`src/rtl/jtag_tap_oversampled.sv`:
```
// JTAG TAP responder running entirely in the clk_i domain: the TCK/TMS/TDI/TRSTn pins are
// oversampled and the IEEE 1149.1 TAP advances on detected TCK edges. Data registers: IDCODE, BYPASS, CONFREG.
module jtag_tap_oversampled #(
    parameter int unsigned          IR_WIDTH      = 5,
    parameter logic [31:0]          IDCODE_VALUE  = 32'h249511C3,
    parameter int unsigned          CONFREG_WIDTH = 9,
    parameter logic [IR_WIDTH-1:0]  INSTR_IDCODE  = 5'h01,
    parameter logic [IR_WIDTH-1:0]  INSTR_CONFREG = 5'h06
) (
    input  logic                     clk_i,
    input  logic                     rst_i,
    input  logic                     jtag_tck_i,
    input  logic                     jtag_trst_ni,
    input  logic                     jtag_tms_i,
    input  logic                     jtag_tdi_i,
    output logic                     jtag_tdo_o,
    output logic                     jtag_tdo_en_o,
    output logic [CONFREG_WIDTH-1:0] confreg_o,
    output logic                     confreg_upd_o,
    output logic [3:0]               tap_state_o
);
    localparam int unsigned DR_WIDTH = 32;

    typedef enum logic [3:0] {
        TLR   = 4'd0,  RTI   = 4'd1,  SELDR = 4'd2,  CAPDR = 4'd3,
        SHDR  = 4'd4,  EX1DR = 4'd5,  PADR  = 4'd6,  EX2DR = 4'd7,
        UPDR  = 4'd8,  SELIR = 4'd9,  CAPIR = 4'd10, SHIR  = 4'd11,
        EX1IR = 4'd12, PAIR  = 4'd13, EX2IR = 4'd14, UPIR  = 4'd15
    } tap_state_t;

    typedef enum logic [1:0] {SEL_BYPASS = 2'd0, SEL_IDCODE = 2'd1, SEL_CONFREG = 2'd2} dr_sel_t;

    logic [2:0]               tck_sync_r;
    logic [1:0]               tms_sync_r;
    logic [1:0]               tdi_sync_r;
    logic [1:0]               trst_sync_r;
    tap_state_t               state_r;
    logic [IR_WIDTH-1:0]      ir_r;
    logic [IR_WIDTH-1:0]      ir_shift_r;
    logic [DR_WIDTH-1:0]      dr_shift_r;
    logic [CONFREG_WIDTH-1:0] confreg_r;
    logic                     confreg_upd_r;
    logic                     tdo_r;
    logic                     tdo_en_r;
    logic                     tck_rise_s;
    logic                     tck_fall_s;
    logic                     tms_s;
    logic                     tdi_s;
    logic                     trst_n_s;
    dr_sel_t                  dr_sel_s;
    logic [DR_WIDTH-1:0]      dr_capture_s;
    logic [DR_WIDTH-1:0]      dr_shifted_s;

    function automatic tap_state_t next_state(input tap_state_t s, input logic t);
        case (s)
            TLR:     next_state = t ? TLR   : RTI;
            RTI:     next_state = t ? SELDR : RTI;
            SELDR:   next_state = t ? SELIR : CAPDR;
            CAPDR:   next_state = t ? EX1DR : SHDR;
            SHDR:    next_state = t ? EX1DR : SHDR;
            EX1DR:   next_state = t ? UPDR  : PADR;
            PADR:    next_state = t ? EX2DR : PADR;
            EX2DR:   next_state = t ? UPDR  : SHDR;
            UPDR:    next_state = t ? SELDR : RTI;
            SELIR:   next_state = t ? TLR   : CAPIR;
            CAPIR:   next_state = t ? EX1IR : SHIR;
            SHIR:    next_state = t ? EX1IR : SHIR;
            EX1IR:   next_state = t ? UPIR  : PAIR;
            PAIR:    next_state = t ? EX2IR : PAIR;
            EX2IR:   next_state = t ? UPIR  : SHIR;
            UPIR:    next_state = t ? SELDR : RTI;
            default: next_state = TLR;
        endcase
    endfunction

    // Two-flop pin synchronizers; the third TCK flop provides the edge reference.
    always_ff @(posedge clk_i or posedge rst_i) begin
        if (rst_i) begin
            tck_sync_r  <= 3'b000;
            tms_sync_r  <= 2'b11;
            tdi_sync_r  <= 2'b00;
            trst_sync_r <= 2'b11;
        end else begin
            tck_sync_r  <= {tck_sync_r[1:0], jtag_tck_i};
            tms_sync_r  <= {tms_sync_r[0], jtag_tms_i};
            tdi_sync_r  <= {tdi_sync_r[0], jtag_tdi_i};
            trst_sync_r <= {trst_sync_r[0], jtag_trst_ni};
        end
    end

    assign tck_rise_s = tck_sync_r[1] & ~tck_sync_r[2];
    assign tck_fall_s = ~tck_sync_r[1] & tck_sync_r[2];
    assign tms_s      = tms_sync_r[1];
    assign tdi_s      = tdi_sync_r[1];
    assign trst_n_s   = trst_sync_r[1];

    // Data register selection plus its capture value and one-step shifted value.
    always_comb begin
        dr_capture_s = {DR_WIDTH{1'b0}};
        dr_shifted_s = {DR_WIDTH{1'b0}};
        if (ir_r == INSTR_IDCODE) begin
            dr_sel_s = SEL_IDCODE;
        end else if (ir_r == INSTR_CONFREG) begin
            dr_sel_s = SEL_CONFREG;
        end else begin
            dr_sel_s = SEL_BYPASS;
        end
        case (dr_sel_s)
            SEL_IDCODE: begin
                dr_capture_s = IDCODE_VALUE;
                dr_shifted_s = {tdi_s, dr_shift_r[DR_WIDTH-1:1]};
            end
            SEL_CONFREG: begin
                dr_capture_s[CONFREG_WIDTH-1:0] = confreg_r;
                dr_shifted_s[CONFREG_WIDTH-1:0] = {tdi_s, dr_shift_r[CONFREG_WIDTH-1:1]};
            end
            default: begin
                dr_capture_s = {DR_WIDTH{1'b0}};
                dr_shifted_s[0] = tdi_s;
            end
        endcase
    end

    // TAP state machine with IR/DR actions taken on each TCK rise in the current state.
    always_ff @(posedge clk_i or posedge rst_i) begin
        if (rst_i) begin
            state_r       <= TLR;
            ir_r          <= INSTR_IDCODE;
            ir_shift_r    <= {IR_WIDTH{1'b0}};
            dr_shift_r    <= {DR_WIDTH{1'b0}};
            confreg_r     <= {CONFREG_WIDTH{1'b0}};
            confreg_upd_r <= 1'b0;
        end else begin
            confreg_upd_r <= 1'b0;
            if (!trst_n_s) begin
                // confreg_r deliberately survives TRSTn; only rst_i clears chip configuration.
                state_r    <= TLR;
                ir_r       <= INSTR_IDCODE;
                ir_shift_r <= {IR_WIDTH{1'b0}};
                dr_shift_r <= {DR_WIDTH{1'b0}};
            end else if (tck_rise_s) begin
                case (state_r)
                    CAPIR:   ir_shift_r <= {{(IR_WIDTH-1){1'b0}}, 1'b1};
                    SHIR:    ir_shift_r <= {tdi_s, ir_shift_r[IR_WIDTH-1:1]};
                    UPIR:    ir_r       <= ir_shift_r;
                    CAPDR:   dr_shift_r <= dr_capture_s;
                    SHDR:    dr_shift_r <= dr_shifted_s;
                    UPDR: begin
                        if (dr_sel_s == SEL_CONFREG) begin
                            confreg_r     <= dr_shift_r[CONFREG_WIDTH-1:0];
                            confreg_upd_r <= 1'b1;
                        end
                    end
                    default: ;
                endcase
                if (next_state(state_r, tms_s) == TLR) begin
                    ir_r <= INSTR_IDCODE;
                end
                state_r <= next_state(state_r, tms_s);
            end
        end
    end

    // TDO and its enable change only on TCK falling edges.
    always_ff @(posedge clk_i or posedge rst_i) begin
        if (rst_i) begin
            tdo_r    <= 1'b0;
            tdo_en_r <= 1'b0;
        end else if (tck_fall_s) begin
            if (state_r == SHIR) begin
                tdo_r    <= ir_shift_r[0];
                tdo_en_r <= 1'b1;
            end else if (state_r == SHDR) begin
                tdo_r    <= dr_shift_r[0];
                tdo_en_r <= 1'b1;
            end else begin
                tdo_r    <= 1'b0;
                tdo_en_r <= 1'b0;
            end
        end
    end

    assign jtag_tdo_o    = tdo_r;
    assign jtag_tdo_en_o = tdo_en_r;
    assign confreg_o     = confreg_r;
    assign confreg_upd_o = confreg_upd_r;
    assign tap_state_o   = state_r;

endmodule
```
`config.mk`:
```
export PLATFORM = asap7
export DESIGN_NAME = jtag_tap_oversampled
export DESIGN_NICKNAME = d
export VERILOG_FILES = /design/src/rtl/jtag_tap_oversampled.sv
export SDC_FILE = /design/constraint.sdc
export NUM_CORES = 1
export LEC_CHECK = 0
export CAP_MARGIN = 0
export CELL_PAD_IN_SITES_DETAIL_PLACEMENT = 1
export CELL_PAD_IN_SITES_GLOBAL_PLACEMENT = 2
export CORE_MARGIN = 1
export CORE_UTILIZATION = 40
export CORNER = WC
export DETAILED_ROUTE_END_ITERATION = 7
export DONT_BUFFER_PORTS = 1
export PLACE_DENSITY = 0.86
export REMOVE_ABC_BUFFERS = 1
export SYNTH_ARGS = -nofsm -noshare
export SYNTH_HDL_FRONTEND = slang
export SYNTH_SLANG_ARGS = --single-unit
```
`constraint.sdc`:
```
# times in ps, capacitances in fF
create_clock -name clk_i -period 520 [get_ports clk_i]
set_clock_uncertainty 10 [all_clocks]
set_input_delay 104 -clock clk_i [delete_from_list [all_inputs] [get_ports clk_i]]
set_output_delay 104 -clock clk_i [all_outputs]
set_load 1 [all_outputs]
```
# Yosys cells after proc, flatten, opt, wreduce, memory -nomap -nowiden
# Index checks and enable logic that the tools add are counted.
# W data, S select, Z words.
[word_totals] reg_bits=67 in_bits=6 romBits=0 out_inout_bits=16 word_cells=90 mem_count=0 ram_bits=0 latchBits=0
[op_classes] n_eq_ne=23 n_shift=0 addsub=0 mul=0 n_mux=41 order_cmp=0 n_reduce_logical=10 n_div=0 bitwise=4
[op_table] cell="$mux W32" count=2
[op_table] cell="$pmux W32 S2" count=1
[op_table] cell="$pmux W4 S12" count=1
[op_table] cell="$eq A4 B4 Y1 const B" count=8
[op_table] cell="$mux W5" count=6
[op_table] cell="$mux W4" count=7
[op_table] cell="$mux W23" count=1
[op_table] cell="$mux W21" count=1
[op_table] cell="$pmux W9 S2" count=1
[op_table] cell="$eq A4 B3 Y1 const B" count=4
[op_table] cell="$pmux W8 S2" count=1
[op_table] cell="$mux W1" count=12
[op_table] cell="$mux W2" count=5
[op_table] cell="$pmux W5 S2" count=1
[op_table] cell="$ne A3 B1 Y1 const B" count=3
[op_table] cell="$eq A4 B2 Y1 const B" count=2
[op_table] cell="$logic_not A4 Y1" count=2
[op_table] cell="$mux W3" count=2
[op_table] cell="$reduce_and A2 Y1" count=3
[op_table] cell="$reduce_or A2 Y1" count=3
[op_table] cell="$eq A5 B1 Y1 const B" count=1
[op_table] cell="$eq A5 B3 Y1 const B" count=1
[op_table] cell="$eq A4 B1 Y1 const B" count=1
[op_table] cell="$reduce_and A4 Y1" count=1
[op_table] cell="other kinds (6)" count=8

# Logic depth before layout (Yosys ltp)
# Gate-level depths: netlist (run 1).
[logic_depth] depth_word=9 depth_mapped=8 mapped_depth_nobuf=5

# Worst setup path before layout (run 1)
# OpenSTA, ideal clock, no wires.
[synth_timing] path_kind="reg-to-reg" start="register state_r[2], in the netlist tap_state_o[2]" end="register dr_shift_r[31]" t_arrival_ps=385.5 path_stages_with_launch=8 setup_time_ps=41.3 slack_ps=83.2 required_time_ps=468.7 period_less_slack_ps=436.8 cell_sequence="DFFASRHQNx1 -> INVx3 -> OR3x1 -> AO21x2 -> OR3x1 -> BUFx6f -> BUFx12f -> OAI22x1"
[synth_via] elab_chain_len=4 word_cells_on_any_way=7 classes_between="3 x eq/ne; 3 x mux; 1 x reduce/logical"
[synth_rtl] item="start: declaration" line="37" source="tap_state_t state_r;"
[synth_rtl] item="start signal: assignment" line="159" source="state_r <= next_state(state_r, tms_s);"
[synth_rtl] item="$eq A4 B3 Y1 or $eq A4 B2 Y1 (tied branches)" line="142" source="case (state_r)"
[synth_rtl] item="$pmux W32 S2" line="142"
[synth_rtl] item="$mux W32" line="141" source="end else if (tck_rise_s) begin"
[synth_rtl] item="$mux W32" line="135" source="if (!trst_n_s) begin"
[synth_rtl] item="end signal: assignment" line="140" source="dr_shift_r <= {DR_WIDTH{1'b0}};"
[synth_rtl] item="end signal: assignment" line="146" source="CAPDR: dr_shift_r <= dr_capture_s;"
[synth_rtl] item="end signal: assignment" line="147" source="SHDR: dr_shift_r <= dr_shifted_s;"
[synth_rtl] item="end: declaration" line="40" source="logic [DR_WIDTH-1:0] dr_shift_r;"
# Parallel ways exist; a longest one is shown, timed or not. The select of a mux whose other input is x is not followed.
# A chain may end at the register's enable or synchronous reset.

# Final worst setup path (run 1)
[layout_timing] start="register state_r[0], in the netlist tap_state_o[0]" end="register dr_shift_r[0]"
# Same word-level chain as after synthesis.

==> results of run 1 <==
placed cells by master (no fill, tap or decap), types with 8 or more instances in the layout:
| cell | netlist | layout |
|---|---|---|
| OR4x1 | 10 | 10 |
| OAI22x1 | 20 | 20 |
| INVx1 | 27 | 26 |
| OR3x1 | 19 | 19 |
| OA21x2 | 16 | 16 |
| BUFx4 | 0 | 9 |
| TIEHIx1 | 1 | 67 |
| OAI21x1 | 17 | 17 |
| AND2x2 | 8 | 8 |
| NAND2x1 | 18 | 18 |
| BUFx2 | 10 | 15 |
| AO21x1 | 17 | 17 |
| DFFASRHQNx1 | 67 | 67 |
critical path, stage by stage, from the launching register on:
cell and delay [ps]:
DFFASRHQNx1 108, BUFx2 73, AND4x1 82, OA211x2 87, OR4x1 64, OAI21x1 15
flip-flops by register name, indices dropped and copies added, names as in the netlist, 2 cells and up:
name         flops
ir_shift_r       5
ir_r             5
confreg_o        9
tdi_sync_r       2
tck_sync_r       3
dr_shift_r      32
tms_sync_r       2
tap_state_o      4
trst_sync_r      2
metrics by stage:
stage / setup TNS [ps] / util / instance area [um^2]
2_1_floorplan: -184 / - / 49.1
5_1_grt: 0 / 0.463 / 54.6
4_1_cts: 0 / 0.463 / 54.6
3_3_place_gp: 0 / 0.444 / 52.3
6_report: 0 / 0.463 / 54.6
3_5_place_dp: 0 / 0.444 / 52.3
synthesized netlist by cell type (8+ instances only):
master | count | area share
AND2x2 | 8 | 0.015
OA21x2 | 16 | 0.034
BUFx2 | 10 | 0.015
OAI21x1 | 17 | 0.041
INVx1 | 27 | 0.024
OR4x1 | 10 | 0.021
NAND2x1 | 18 | 0.033
OAI22x1 | 20 | 0.060
OR3x1 | 19 | 0.034
DFFASRHQNx1 | 67 | 0.53
AO21x1 | 17 | 0.031
power breakdown:
part / internal, mW / switching [mW] / leakage (nW)
logic: 0.00954 / 0.0169 / 333
clock network: 0.0384 / 0.0447 / 28.5
registers: 0.0771 / 0.00317 / 132
total: 0.125 / 0.0647 / 494
worst min-delay path by stage:
stage,start,to,slack (ps),cells after the start
after floorplan,tck_sync_r[0]$_DFF_PP0_,tck_sync_r[1]$_DFF_PP0_,57,1
after global placement,trst_sync_r[0]$_DFF_PP1_,trst_sync_r[1]$_DFF_PP1_,58,1
after detailed placement,tdi_sync_r[0]$_DFF_PP0_,tdi_sync_r[1]$_DFF_PP0_,58,1
after CTS,jtag_tck_i,tck_sync_r[0]$_DFF_PP0_,21,2
after global routing,jtag_tck_i,tck_sync_r[0]$_DFF_PP0_,16,2
final,rst_i,tck_sync_r[0]$_DFF_PP0_,20,1
area by class of cell:
type                            instances  area, um^2  share of cell area
Clock inverter                          5       0.437             0.00802
Tie cell                               67        2.93              0.0537
Timing Repair Buffer                   18        1.39              0.0254
Sequential cell                        67        25.4               0.466
Multi-Input combinational cell        179        19.3               0.354
Inverter                               31        1.52              0.0278
Clock buffer                           11        1.27              0.0232
Tap cell                               80        2.33              0.0428
cell families (layout without fill, tap and decap cells):
family / Yosys count / count (layout) / synth area share
xor gates and xnor gates: 3 / 3 / 0.00998
and+or+nand+nor: 83 / 83 / 0.159
AOI/OAI and AO/OA: 93 / 93 / 0.231
other: 1 / 67 / 0.000907
buffers and inverters: 50 / 65 / 0.0726
DFF: 67 / 67 / 0.527
routing by layer:
metal	global-route usage	part of all wire
M2	0.161	0.41
M3	0.136	0.51
M4	0.0179	0.059
M5	0.0232	0.020
M6	0	0
M7	0	0
==> out/qor.txt, run 1 <==
Run status - completed
Final total power - 190 uW
Setup Crit Path Kind - register to register
Synth-to-layout area growth - 13.1%
CP endpoint kind - register
CTS H-tree lvls - 3
Setup crit end - dr_shift_r[0]$_DFFE_PP0P_
Clock tree buffer depth - 2
M3 wire length - 448 um
CP Launch Point - tap_state_o[0]$_DFFE_PP0P_
Synth unique cells - 38
Clk Latency, worst-skew pair - 92 ps
DP HPWL - 619 um
Clk root buf - BUFx4
DIE HEIGHT - 13.0 um
LEAKAGE - 494 nW
CTS tree - done
1st-iter DRT viols - 87
Clk pin slew, worst setup/hold paths - 37 ps
Min cycle time layout - 476 ps
WL M2 - 359 um
Cells resized by post-CTS repair - 0
Die area - 168 um^2
Worst R2R Start - tap_state_o[0]$_DFFE_PP0P_
Synthesis-stage register bit count - 67
Crit start category - register
Min-delay worst type - primary input to asynchronous set/reset pin
Arr. time, crit path - 522 ps
Sequential area share after synthesis - 0.527
Dominant synthesized flop cell - DFFASRHQNx1
Filler Cell Count - 729
Core Footprint - 118 um^2
GR Util All Layers - 0.0687
PD cells - 3490 mW/mm^2
Inst Count DP - 434
Worst R2R Setup Slack - 44 ps
Total CTS buffers - 9
RR Endpoint - dr_shift_r[0]$_DFFE_PP0P_
Slew HR - 0.216
DR WL M4 - 52 um
Via Count - 3102
Vias in the first global route - 2917
Highest Clock Rate - 2100 MHz
DRC Markers - 0
Reg2reg path depth - 5
Max Slew Vio Count - 0
Routed vias/inst - 6.77
Tcrit/Tclk final - 0.915
Clock Sinks - 67
Hold-fix buffers, CTS - 8
Hold_ws - 20.3 ps
Peak supply drop - 1400 uV
Final-stage net count - 379
N_diodes - 0
Port buffer count - 0
Setup repair bufs after CTS - 0
Drt total wl - 879 um
Cell Area, Synth - 48.2 um^2
Worst-path fanout max - 19
Final Hold Viols - 0
Fraction of layout cells with a size suffix above 1 - 0.225
Starting Density - 0.409
Dpl ws - 48.7 ps
First-pass GRT wire length - 1.47 mm
RSZ-0062 raised after global routing - false
Final ANT Viol Nets - 0
Row cnt - 40
Yosys warning total - 1
Synth Instances - 297
Pre-antenna DRT Iters - 2
Setup WS post-layout - 44.0 ps
Setup-failing EPs final - 0
Slew @ Worst Pin - 251 ps
Ports - 22
Maxcap violations - 0
Die Wd - 13.0 um
GRT overflow - 0
Routed len/inst - 1.92 um
Syn_area_per_cell - 0.162 um^2
Critical Path RT - 566 ps
Largest net degree at the start of global routing - 47
Ys async rst share - 1.00
Placer Congestion - 0.516
Post-Layout Cell Count - 458
No activity file was read; power rests on OpenSTA's default activity.
==> run 2: changes to the inputs <==
- GPL_TIMING_DRIVEN: unset -> 0
==> out/qor.txt, run 2 (same netlist as run 1, synthesis figures left out) <==
Max Slew Vio Count - 0 (unchanged)
Fraction of layout cells with a size suffix above 1 - 0.230 (+0.00468)
Min-delay worst type - primary input to asynchronous set/reset pin
Die area - 168 um^2 (unchanged)
CP Launch Point - tap_state_o[0]$_DFFE_PP0P_
Starting Density - 0.409 (unchanged)
CP endpoint kind - register
Worst R2R Start - tap_state_o[0]$_DFFE_PP0P_
Placer Congestion - 0.512 (-0.68%)
Clock tree buffer depth - 2 (unchanged)
LEAKAGE - 504 nW (+2.1%)
Via Count - 3049 (-1.7%)
Commonest non-fill, non-tap cells in the layout - DFFASRHQNx1 (67), TIEHIx1 (67), INVx1 (26)
Final Hold Viols - 0 (unchanged)
Reg2reg path depth - 5 (unchanged)
RSZ-0062 raised after global routing - false
1st-iter DRT viols - 90 (+3.4%)
Final-stage net count - 380 (+0.26%)
Arr. time, crit path - 543 ps (+21 ps)
Clk pin slew, worst setup/hold paths - 35 ps (-2 ps)
Synth-to-layout area growth - 14.4%
Die Wd - 13.0 um (unchanged)
Setup WS post-layout - 21.6 ps (-22.4 ps)
Max stage delay on crit path - 155 ps (+48 ps)
Min cycle time layout - 498 ps (+22.4 ps)
Hold_ws - 18.2 ps (-2.08 ps)
Drt total wl - 885 um (+0.68%)
Clk Latency, worst-skew pair - 90 ps (-2 ps)
Worst-path fanout max - 16 (-3)
Crit start category - register
Worst R2R Setup Slack - 22 ps (-22 ps)
RR Endpoint - dr_shift_r[17]$_DFFE_PP0P_
Ports - 22 (unchanged)
Largest net degree at the start of global routing - 29 (-38%)
Slew HR - 0.311 (+0.0955)
Core Footprint - 118 um^2 (unchanged)
DIE HEIGHT - 13.0 um (unchanged)
Port buffer count - 0 (unchanged)
Crit-path cells - NAND2x1 -> OR2x2 -> AO21x2 -> OR3x2 -> OAI22x1
First-pass GRT wire length - 1.45 mm (-1.9%)
Dpl ws - -93.5 ps (-142 ps)
Slowest stage cell on the critical path - DFFASRHQNx1
PD cells - 3330 mW/mm^2 (-4.5%)
Filler Cell Count - 725 (-0.55%)
Maxcap violations - 0 (unchanged)
Row cnt - 40 (unchanged)
DP HPWL - 589 um (-4.9%)
Setup-failing EPs final - 0 (unchanged)
Routed vias/inst - 6.64 (-1.9%)
N_diodes - 0 (unchanged)
Final ANT Viol Nets - 0 (unchanged)
Highest Clock Rate - 2010 MHz (-4.5%)
Tcrit/Tclk final - 0.958 (+0.0431)
Vias in the first global route - 2879 (-1.3%)
CTS H-tree lvls - 3 (unchanged)
Routed len/inst - 1.93 um (+0.46%)
Number of flip-flops in the largest register - 32 (unchanged)
Clock Sinks - 67 (unchanged)
DRC Markers - 0 (unchanged)
Pre-antenna DRT Iters - 4 (+2)
GRT overflow - 0 (unchanged)
Largest reg by FF count - dr_shift_r
Critical Path RT - 564 ps (about the same)
GR Util All Layers - 0.0670 (-0.00171)
Clk root buf - BUFx4
Peak supply drop - 1660 uV (+18%)
CTS tree - done
Total CTS buffers - 9 (unchanged)
Slew @ Worst Pin - 220 ps (-30.6 ps)
Run status - completed
Setup TNS - 0 ps (unchanged)
Setup Crit Path Kind - register to register
run 2: cell count changes in the layout (fill, tap and decap cells not counted), sizes merged:
cell   delta
BUF       -1
NAND2     +1
INV       +1
run 2: how the worst max path moves through the flow:
stage	endpoint	slack [ps]	depth (start not counted)
finish	dr_shift_r[17]$_DFFE_PP0P_	22	5
global route	dr_shift_r[17]$_DFFE_PP0P_	5	5
CTS	dr_shift_r[21]$_DFFE_PP0P_	14	5
detailed placement	confreg_o[0]$_DFFE_PP0P_	-94	4
global placement	ir_r[0]$_DFFE_PP1P_	-127	1
floorplan	ir_r[0]$_DFFE_PP1P_	-15	1
run 2: cell type report:
class,count,area [um^2],area share
Clock buffer,10,0.991,0.0180
Sequential cell,67,25.4,0.460
Tap cell,80,2.33,0.0423
Tie cell,67,2.93,0.0531
Clock inverter,6,0.496,0.00899
Inverter,31,1.52,0.0275
Timing Repair Buffer,18,1.92,0.0349
Multi-Input combinational cell,180,19.6,0.355
run 2: routing by layer:
metal	GRT usage	vias up	wire, um
M1	-	1134	-
M2	0.160	1780	361
M3	0.132	116	446
M4	0.0184	19	58
M5	0.0188	0	18
M6	0	0	0
M7	0	-	0
run 2: power breakdown:
part | internal, mW | switching (mW)
registers | 0.0771 | 0.00365
logic | 0.0105 | 0.0166
clock network | 0.0302 | 0.0452
run 2: worst max-delay path, delay by kind of cell (launching register included):
kind / cells / cell delay (ps)
flip-flops: 1 / 155
AO/OA/AOI/OAI: 2 / 90
AND/OR/NAND/NOR: 3 / 201
run 2: per-stage QoR:
stage               instances  cell area (um^2)  utilization  power [mW]
floorplan                 344              49.1            -       0.104
global placement          424              51.4        0.437       0.107
detailed placement        426              52.1        0.442       0.109
CTS                       455              54.6        0.463       0.185
global route              459              55.2        0.468       0.191
finish                    459              55.2        0.468       0.184
run 2: what timing repair did:
| item | 4_1_cts | 5_1_grt |
|---|---|---|
| hold buffers | 9 | 0 |
| gates cloned | 0 | 1 |
| endpoints found under the hold margin | 18 | 0 |
| resized for setup | 1 | 1 |
| pin swaps | 0 | 1 |
| endpoints found under the setup margin | 35 | 20 |
| setup buffers | 4 | 3 |
==> run 3: changes to the inputs <==
- CORE_UTILIZATION: 40 -> 48
- PLACE_DENSITY: 0.86 -> 0.95
- clock period: 520 -> 630 ps (I/O delays scaled with it)
==> out/qor.txt, run 3 (same netlist as run 1, synthesis figures left out) <==
RSZ-0062 raised after global routing - false
Commonest non-fill, non-tap cells in the layout - DFFASRHQNx1 (67), TIEHIx1 (67), INVx1 (26)
Largest net degree at the start of global routing - 31 (+6.9%)
Run status - completed
LEAKAGE - 495 nW (-1.9%)
DR WL M4 - 61 um (+5.2%)
Critical Path RT - 679 ps (+114 ps)
Ports - 22 (unchanged)
Crit-path cells - INVx3 -> OR3x1 -> AO21x2 -> OR3x1 -> OAI22x1
GR Util All Layers - 0.0767 (+0.00967)
Peak supply drop - 863 uV (-48%)
DIE HEIGHT - 12.0 um (-7.4%)
Largest reg by FF count - dr_shift_r
Min cycle time layout - 588 ps (+90.0 ps)
Slew HR - 0.181 (-0.130)
Post-Layout Cell Count - 447 (-2.6%)
Final total power - 156 uW (-15%)
Die area - 145 um^2 (-14%)
Dpl ws - 23.2 ps (+117 ps)
Min-delay worst type - primary input to asynchronous set/reset pin
Number of flip-flops in the largest register - 32 (unchanged)
Maxcap violations - 0 (unchanged)
P_int - 104 uW (-11%)
Final Hold Viols - 0 (unchanged)
Switching part of the total - 0.330 (-0.0266)
Clk root buf - BUFx2
Power share of the clock group - 0.431 (+0.020)
Slew @ Worst Pin - 262 ps (+41.7 ps)
Total CTS buffers - 9 (unchanged)
Sequential share of power - 0.428 (-0.012)
Port buffer count - 0 (unchanged)
Max stage delay on crit path - 183 ps (+27 ps)
Synth-to-layout area growth - 12.9%
First-pass GRT wire length - 1.45 mm (+0.14%)
1st-iter DRT viols - 100 (+11%)
Fraction of layout cells with a size suffix above 1 - 0.219 (-0.0109)
GRT overflow - 0 (unchanged)
Worst R2R Setup Slack - 42 ps (+20 ps)
Tcrit/Tclk final - 0.934 (-0.0245)
Arr. time, crit path - 637 ps (+94 ps)
Setup WS post-layout - 41.6 ps (+20.0 ps)
Vias in the first global route - 2913 (+1.2%)
Pre-antenna DRT Iters - 4 (unchanged)
Worst-path fanout max - 16 (unchanged)
Cells resized by post-CTS repair - 0 (-1)
Clk Latency, worst-skew pair - 99 ps (+9 ps)
PD cells - 2870 mW/mm^2 (-14%)
Starting Density - 0.497 (+0.0873)
Crit start category - register
Clock Sinks - 67 (unchanged)
Via Count - 3103 (+1.8%)
CP endpoint kind - register
Highest Clock Rate - 1700 MHz (-15%)
Max Slew Vio Count - 0 (unchanged)
Row cnt - 36 (-10%)
Clk pin slew, worst setup/hold paths - 54 ps (+19 ps)
Routed len/inst - 1.96 um (+1.6%)
DP HPWL - 604 um (+2.7%)
Core Footprint - 97.1 um^2 (-18%)
Most used cell, CP - OR3x1
M3 wire length - 450 um (+0.90%)
CTS H-tree lvls - 3 (unchanged)
Inst Count DP - 418 (-1.9%)
WL M2 - 349 um (-3.3%)
N_diodes - 0 (unchanged)
Routed vias/inst - 6.94 (+4.5%)
Drt total wl - 876 um (-1.0%)
Setup-failing EPs final - 0 (unchanged)
Slowest stage cell on the critical path - DFFASRHQNx1
Psw - 51.6 uW (-21%)
Final-stage net count - 376 (-1.1%)
Combinational power share - 0.141 (-0.008)
CTS tree - done
Placer Congestion - 0.534 (+4.2%)
Setup Crit Path Kind - register to register
DRC Markers - 0 (unchanged)
Final ANT Viol Nets - 0 (unchanged)
Die Wd - 12.0 um (-7.4%)
Clock tree buffer depth - 2 (unchanged)
run 3: timing repair:
action                     CTS  global route
hold buffers                 5             4
hold endpoints to repair     6             4
setup buffers                0             4
setup endpoints to repair    0             9
run 3: power by group through the flow:
| stage | clock (mW) | sequential (mW) | combinational (mW) |
|---|---|---|---|
| 2_1_floorplan | 0 | 0.0688 | 0.0175 |
| 3_3_place_gp | 0 | 0.0694 | 0.0192 |
| 3_5_place_dp | 0 | 0.0694 | 0.0204 |
| 4_1_cts | 0.0677 | 0.0674 | 0.0209 |
| 5_1_grt | 0.0709 | 0.0671 | 0.0234 |
| 6_report | 0.0674 | 0.0669 | 0.0221 |
run 3: metal layers:
layer,up-vias,part of all wire,GRT usage
M1,1125,-,-
M2,1804,0.40,0.177
M3,156,0.51,0.157
M4,18,0.070,0.0239
M5,0,0.016,0.0171
M6,0,0,0
M7,-,0,0
run 3: final timing paths:
| kind | cells past startpoint | to | from |
|---|---|---|---|
| hold / removal | 2 | tap_state_o[2]$_DFFE_PP0P_ | rst_i |
| setup / recovery | 5 | dr_shift_r[22]$_DFFE_PP0P_ | tap_state_o[2]$_DFFE_PP0P_ |
| setup reg to reg | 5 | dr_shift_r[22]$_DFFE_PP0P_ | tap_state_o[2]$_DFFE_PP0P_ |
| max in group asynchronous | 4 | dr_shift_r[0]$_DFFE_PP0P_ | rst_i |
| hold reg to reg | 1 | tdi_sync_r[1]$_DFF_PP0_ | tdi_sync_r[0]$_DFF_PP0_ |
| min in group clk_i | 2 | tdi_sync_r[0]$_DFF_PP0_ | jtag_tdi_i |
run 3: cell type report:
| cell class | instances | area (um^2) |
|---|---|---|
| Fill cell | 643 | 42.7 |
| Clock inverter | 2 | 0.175 |
| Tie cell | 67 | 2.93 |
| Multi-Input combinational cell | 179 | 19.3 |
| Clock buffer | 14 | 1.49 |
| Timing Repair Buffer | 15 | 1.55 |
| Tap cell | 72 | 2.10 |
| Inverter | 31 | 1.52 |
| Sequential cell | 67 | 25.4 |
run 3: worst max-delay path, delay by kind of cell, from the launching register on:
kind                   cells  cell delay [ps]
and+or+nand+nor            2              195
AOI/OAI and AO/OA          2              101
buffers and inverters      1               53
DFF                        1              183
run 3: metrics by stage:
step / TNS, ps / hold slack (ps) / util / area, um^2
4_1_cts: 0 / 5.85 / 0.555 / 53.8
6_report: 0 / 29.5 / 0.561 / 54.4
5_1_grt: 0 / 21.4 / 0.561 / 54.4
3_3_place_gp: -132 / 57.7 / 0.527 / 51.2
3_5_place_dp: 0 / 58.7 / 0.534 / 51.8
2_1_floorplan: 0 / 57.2 / - / 49.1
